===== src/rtl/wb_regfile_pkg.sv =====
// Shared pipeline definitions: MEM/WB writeback control layout and datapath widths.
// Imported by the MEM/WB register, the forwarding unit and the writeback stage.
package wb_regfile_pkg;

  localparam int DATA_W_DEF = 32;
  localparam int ADDR_W_DEF = 5;

  // Bit positions inside the 2-bit control_wb field.
  localparam int WB_REGWRITE = 1;
  localparam int WB_MEMTOREG = 0;

endpackage : wb_regfile_pkg


===== src/rtl/wb_regfile_reg_array.sv =====
// Architectural register storage: one synchronous write port, two raw
// combinational read ports, async active-low clear of every entry.
module wb_regfile_reg_array
  import wb_regfile_pkg::*;
#(
  parameter int DATA_W = DATA_W_DEF,
  parameter int ADDR_W = ADDR_W_DEF
) (
  input  logic              clk,
  input  logic              rst_n,
  input  logic              i_we,
  input  logic [ADDR_W-1:0] i_waddr,
  input  logic [DATA_W-1:0] i_wdata,
  input  logic [ADDR_W-1:0] i_raddr_a,
  input  logic [ADDR_W-1:0] i_raddr_b,
  output logic [DATA_W-1:0] o_rdata_a,
  output logic [DATA_W-1:0] o_rdata_b
);

  localparam int DEPTH = 2 ** ADDR_W;

  logic [DATA_W-1:0] r_mem [DEPTH];

  // NOTE: this array is deliberately reset; architectural state must read 0
  // after reset, so it maps to flops rather than a RAM macro.
  always_ff @(posedge clk or negedge rst_n) begin
    if (!rst_n) begin
      for (int i = 0; i < DEPTH; i++) r_mem[i] <= '0;
    end else if (i_we) begin
      r_mem[i_waddr] <= i_wdata;
    end
  end

  assign o_rdata_a = r_mem[i_raddr_a];
  assign o_rdata_b = r_mem[i_raddr_b];

endmodule : wb_regfile_reg_array


===== src/rtl/wb_regfile.sv =====
// MIPS writeback stage: result select, register-file commit with write-before-read
// bypass on both decode ports, forwarding export and retire counter.
module wb_regfile
  import wb_regfile_pkg::*;
#(
  parameter int DATA_W = DATA_W_DEF,
  parameter int ADDR_W = ADDR_W_DEF,
  parameter int CNT_W  = 32
) (
  input  logic              clk,
  input  logic              reset,
  input  logic [1:0]        mem_control_wb,
  input  logic [DATA_W-1:0] read_data,
  input  logic [DATA_W-1:0] mem_ALU_result,
  input  logic [ADDR_W-1:0] mem_write_reg,
  input  logic [ADDR_W-1:0] rs_addr,
  input  logic [ADDR_W-1:0] rt_addr,
  output logic [DATA_W-1:0] rs_data,
  output logic [DATA_W-1:0] rt_data,
  output logic              wb_en,
  output logic [ADDR_W-1:0] wb_reg,
  output logic [DATA_W-1:0] wb_data,
  output logic [CNT_W-1:0]  retire_count
);

  logic              w_wb_en;
  logic [DATA_W-1:0] w_wb_data;
  logic [DATA_W-1:0] w_raw_rs;
  logic [DATA_W-1:0] w_raw_rt;
  logic [CNT_W-1:0]  r_retire_count;

  // Writes aimed at r0 are squashed here so neither the array nor the counter sees them.
  assign w_wb_data = mem_control_wb[WB_MEMTOREG] ? read_data : mem_ALU_result;
  assign w_wb_en   = mem_control_wb[WB_REGWRITE] && (mem_write_reg != '0);

  assign wb_en   = w_wb_en;
  assign wb_reg  = mem_write_reg;
  assign wb_data = w_wb_data;

  wb_regfile_reg_array #(
    .DATA_W (DATA_W),
    .ADDR_W (ADDR_W)
  ) u_reg_array (
    .clk       (clk),
    .rst_n     (reset),
    .i_we      (w_wb_en),
    .i_waddr   (mem_write_reg),
    .i_wdata   (w_wb_data),
    .i_raddr_a (rs_addr),
    .i_raddr_b (rt_addr),
    .o_rdata_a (w_raw_rs),
    .o_rdata_b (w_raw_rt)
  );

  function automatic logic [DATA_W-1:0] resolve_read(
    input logic [ADDR_W-1:0] addr,
    input logic [DATA_W-1:0] raw
  );
    if (addr == '0)                            return '0;
    else if (w_wb_en && mem_write_reg == addr) return w_wb_data;
    else                                       return raw;
  endfunction

  assign rs_data = resolve_read(rs_addr, w_raw_rs);
  assign rt_data = resolve_read(rt_addr, w_raw_rt);

  // NOTE: sequential state uses non-blocking assignments so every flop samples
  // pre-edge values regardless of process ordering.
  always_ff @(posedge clk or negedge reset) begin
    if (!reset) begin
      r_retire_count <= '0;
    end else if (w_wb_en) begin
      r_retire_count <= r_retire_count + CNT_W'(1);
    end
  end

  assign retire_count = r_retire_count;

endmodule : wb_regfile

===== config.mk =====
export PLATFORM = ihp-sg13g2
export DESIGN_NAME = wb_regfile
export DESIGN_NICKNAME = d
export VERILOG_FILES = /design/src/rtl/wb_regfile_pkg.sv /design/src/rtl/wb_regfile_reg_array.sv /design/src/rtl/wb_regfile.sv
export SDC_FILE = /design/constraint.sdc
export NUM_CORES = 2
export LEC_CHECK = 0
export ABC_AREA = 1
export ABC_CLOCK_PERIOD_IN_PS = 3500
export BUFFER_PORTS_ARGS = -buffer_cell sg13g2_buf_4
export CORE_MARGIN = 17
export CORE_UTILIZATION = 40
export CTS_CLUSTER_DIAMETER = 40
export DETAILED_ROUTE_END_ITERATION = 12
export HOLD_SLACK_MARGIN = 0.06
export SLEW_MARGIN = 20
export SYNTH_ARGS = -nofsm -noshare
export SYNTH_HDL_FRONTEND = slang
export SYNTH_SLANG_ARGS = --single-unit

===== constraint.sdc =====
create_clock -name clk -period 3.5 [get_ports clk]
set_input_delay 0.525 -clock clk [delete_from_list [all_inputs] [get_ports clk]]
set_output_delay 0.525 -clock clk [all_outputs]
set_load 0.1 [all_outputs]

==> flow_results.org <==
** Run status
- Result of the run :: complete, but fails checks
- The checks that failed: max-fanout violations.

** Global routing
- GR peak layer :: Metal2
- Congestion Overflow GR :: 0
- Total global routing track utilization :: 14.6%
- Largest net degree at the start of global routing :: 17
- The number of global-route vias before repair came to 57400.
- Wire length of the first global-routing pass :: 486 mm
- Grt Metal2 use :: 31.8%
- Global routing used 25.1% of the available Metal3 tracks.
- Antenna violations before repair :: 1
- Global routing used 1.68% of the available Metal4 tracks.

** Clocking
- CTS saw 1024 sinks.
- In this run the deepest clock path goes through 4 buffers.
- Clock tree synthesis selected as its root buffer the cell sg13g2_buf_16.
- Number of buffers created by CTS :: 249
- Clock latency on the worst-skew pair, taken at its later pin, is 460 ps.
- Total number of H-tree levels :: 5
- TritonCTS built the clock tree.
- In this run the post-CTS setup repair buffer count came out at 0.
- Clock-pin slew reported for the worst setup and hold paths after clock tree synthesis :: 20 ps
- The number of hold buffers added after CTS was 0.

** Power and ir drop
- Leakage power total :: 9090 nW
- IR Drop Worst-Case VDD :: 0.0133 V
- PwrDens :: 339 nW/um2

** Timing
- Setup repair after global routing left no endpoint under its margin.
- Setup violations remaining at the end of the flow were counted as 0.
- Hold timing on the final database bottoms out at a slack of 287 ps.
- Timing would allow up to 296 MHz.
- Setup Total Neg Slack :: 0 ps
- The number of max-fanout violations in the final report came to 1.
- Max Transition Viols Final :: 0
- On the final layout, the worst clock skew is 12.0 ps.
- Actual transition at the worst max-transition pin :: 912 ps
- The worst path uses 96.7% of the clock period.
- Max-slew headroom at the worst pin :: 63.6%
- Hold violation total from the final report :: 0
- The worst path needs 3380 ps of the cycle, external delays included.

** Routing
- Drt first pass iters :: 6
- Dividing the detail-routed via count by the number of cells gives 7.20.
- The final route contains 62100 vias.
- In this run, the number of DRC markers left after iteration 0 of detailed routing was 5539.
- The detailed router put a total of 144 mm of wire on Metal2.
- After detailed routing, the Metal3 layer carries 164 mm of wire.
- Remaining routing DRC violations :: 0
- Metal4 layer wire length in the routed design :: 34.0 mm
- Detailed-route wire length :: 345 mm
- Once detail routing completed, the nets flagged for antenna violations numbered 0.
- After detailed routing, the average wire length per cell comes to 40.0 um.

** Critical path
- The critical path is of the input pin to output port type.
- STA classifies the critical path endpoint as an output port.
- Path depth of the worst reg2reg path :: 11
- For the worst setup path, the data required time is 2970 ps.
- Largest fanout of any net on the critical path :: 8
- The setup check on the worst reg-to-reg path leaves a slack of 1380 ps.
- At the worst endpoint, the arrival time is 2860 ps.
- Setup crit start kind :: input pin

** Synth
- Synthesis instantiated 31 different standard cells from the library.
- Summing the sequential cell areas from Yosys gives 48.4% of the chip area.
- Top flip-flop cell by instance count after synthesis :: sg13g2_dfrbpq_1
- Area of the mapped netlist :: 104000 um2
- Counting every net in the synthesized netlist gives 7541.
- In this run, synthesis produced a sequential element count of 1024.
- For this run, the number of Yosys warnings is 1.
- A synthesized cell averages 13.9 um2.
- Synthesis handed over a netlist of 7458 instances.

** Die
- Initial core utilization :: 40.3%
- The floorplan step set the die height to 543 um.
- Die area :: 295000 um2
- Area of the core :: 258000 um2
- The die is 543 um wide.
- For this design the top-level I/O count stands at 217.
- During tapcell insertion the tool placed 0 well taps.
- Row generation in the floorplan step produced 134 rows.

** Cells and area
- Design area :: 126000 um2
- The final layout contains 8556 nets.
- The area growth from synthesis to layout is 21.3%.
- 0 antenna diodes ended up in the layout.
- The post-route netlist has 9.14% of its cells at a drive strength greater than 1.
- Layout fillers :: 14900

** Placement
- At the end of routability-driven placement, the weighted congestion stood at 0.577.
- Number of port buffers :: 216
- Placed wire-length estimate :: 265 mm
- Once placement finished, the instance area stood at 112000 um2.

** Min path
- Counting instances, the worst hold path has a depth of 2.
- The path class of the tightest hold or removal check is flip-flop to flip-flop.

** Job
- Max-cap violations :: 0
[path summary, 6_finish.rpt]
kind	start	end
min in group asynchronous	reset	retire_count[29]
hold reg to reg	u_reg_array.r_mem[133]	u_reg_array.r_mem[133]
setup / recovery	rs_addr[2]	rs_data[27]
max in group asynchronous	reset	u_reg_array.r_mem[789]
hold / removal	u_reg_array.r_mem[133]	u_reg_array.r_mem[133]
setup reg to reg	retire_count[0]	retire_count[23]
[flip-flops by register name, indices dropped and copies added, names as in the netlist]
register	cells
u_reg_array.r_mem	992
retire_count	32
[synth_stat cells (all sizes together) (79+ instances only)]
library cell | number | area share [%]
inv | 627 | 3.3
nand3 | 249 | 2.2
nand2b | 90 | 0.79
nor2 | 203 | 1.4
nand2 | 1300 | 9.1
a21o | 94 | 1.2
a21oi | 1018 | 8.9
nand4 | 93 | 0.98
buf | 767 | 5.6
o21ai | 1651 | 14
dfrbpq | 1024 | 48
a22oi | 79 | 0.83
[metrics by stage]
stage | power, mW | instances | utilization [%] | worst slack [ps]
finish | 42.7 | 8633 | 48.8 | 116
global route | 43.7 | 8633 | 48.8 | 35.9
CTS | 42.4 | 8633 | 48.8 | 104
detailed placement | 25.1 | 8222 | 43.3 | -18.3
global placement | 24.9 | 8222 | 43.3 | 3.79
floorplan | 23.0 | 7458 | - | 462
[cell usage in the layout, fill, tap and decap left out, types with 8 or more instances in the layout]
master,count
sg13g2_dfrbpq_1,1024
sg13g2_nand3_1,249
sg13g2_nor4_1,48
sg13g2_buf_1,1136
sg13g2_nor2_1,199
sg13g2_nand4_1,93
sg13g2_inv_2,43
sg13g2_and3_1,8
sg13g2_a221oi_1,65
sg13g2_nand2b_1,90
sg13g2_a21o_1,94
sg13g2_o21ai_1,1651
sg13g2_nor3_1,55
sg13g2_nand2_1,1300
sg13g2_a22oi_1,79
sg13g2_xnor2_1,17
sg13g2_buf_16,277
sg13g2_buf_8,70
sg13g2_and2_1,9
sg13g2_inv_1,651
sg13g2_buf_2,116
sg13g2_inv_4,26
sg13g2_a21oi_1,1018
sg13g2_buf_4,249
sg13g2_nor2b_1,33
sg13g2_xor2_1,15
[power breakdown]
part           total (mW)  internal (mW)  switching, mW
logic                5.26           1.72           3.54
registers            19.9           18.9           1.05
clock network        17.5           12.5           5.02
total                42.7           33.0           9.61
[critical path: stages]
cell,delay (ps)
sg13g2_buf_4,110
sg13g2_buf_2,190
sg13g2_buf_1,280
sg13g2_buf_1,250
sg13g2_buf_1,220
sg13g2_buf_1,220
sg13g2_o21ai_1,100
sg13g2_a22oi_1,100
sg13g2_o21ai_1,100
sg13g2_nor3_1,360
sg13g2_a21o_1,210
sg13g2_buf_4,170
[layer usage]
| layer | vias up | part of all wire [%] |
|---|---|---|
| Metal5 | - | 0.99 |
| Metal4 | 197 | 9.9 |
| Metal3 | 4099 | 47 |
| Metal2 | 29600 | 42 |
| Metal1 | 28200 | - |
[final cells by class]
class	instances	area (um2)	share of cell area [%]
timing repair buffer	1531	13600	10.8
inverter	627	3430	2.72
clock inverter	94	729	0.580
clock buffer	317	13500	10.7
sequential	1024	50200	39.9
multi-input combinational	5040	44400	35.3
[what timing repair did]
action / CTS / global route
endpoints found under the setup margin: 1 / 1
hold endpoints to repair: 0 / 0
gates resized for setup: 1 / 1
[cells by family (layout without fill, tap and decap cells)]
| logic type | Yosys count | in the layout | share of synthesized area (%) |
|---|---|---|---|
| xor+xnor | 32 | 32 | 0.448 |
| buf+inv | 1394 | 2569 | 8.89 |
| simple gates | 2101 | 2101 | 16.1 |
| compound gates | 2907 | 2907 | 26.2 |
| flops | 1024 | 1024 | 48.4 |
Power figures use the tool's default switching activity.
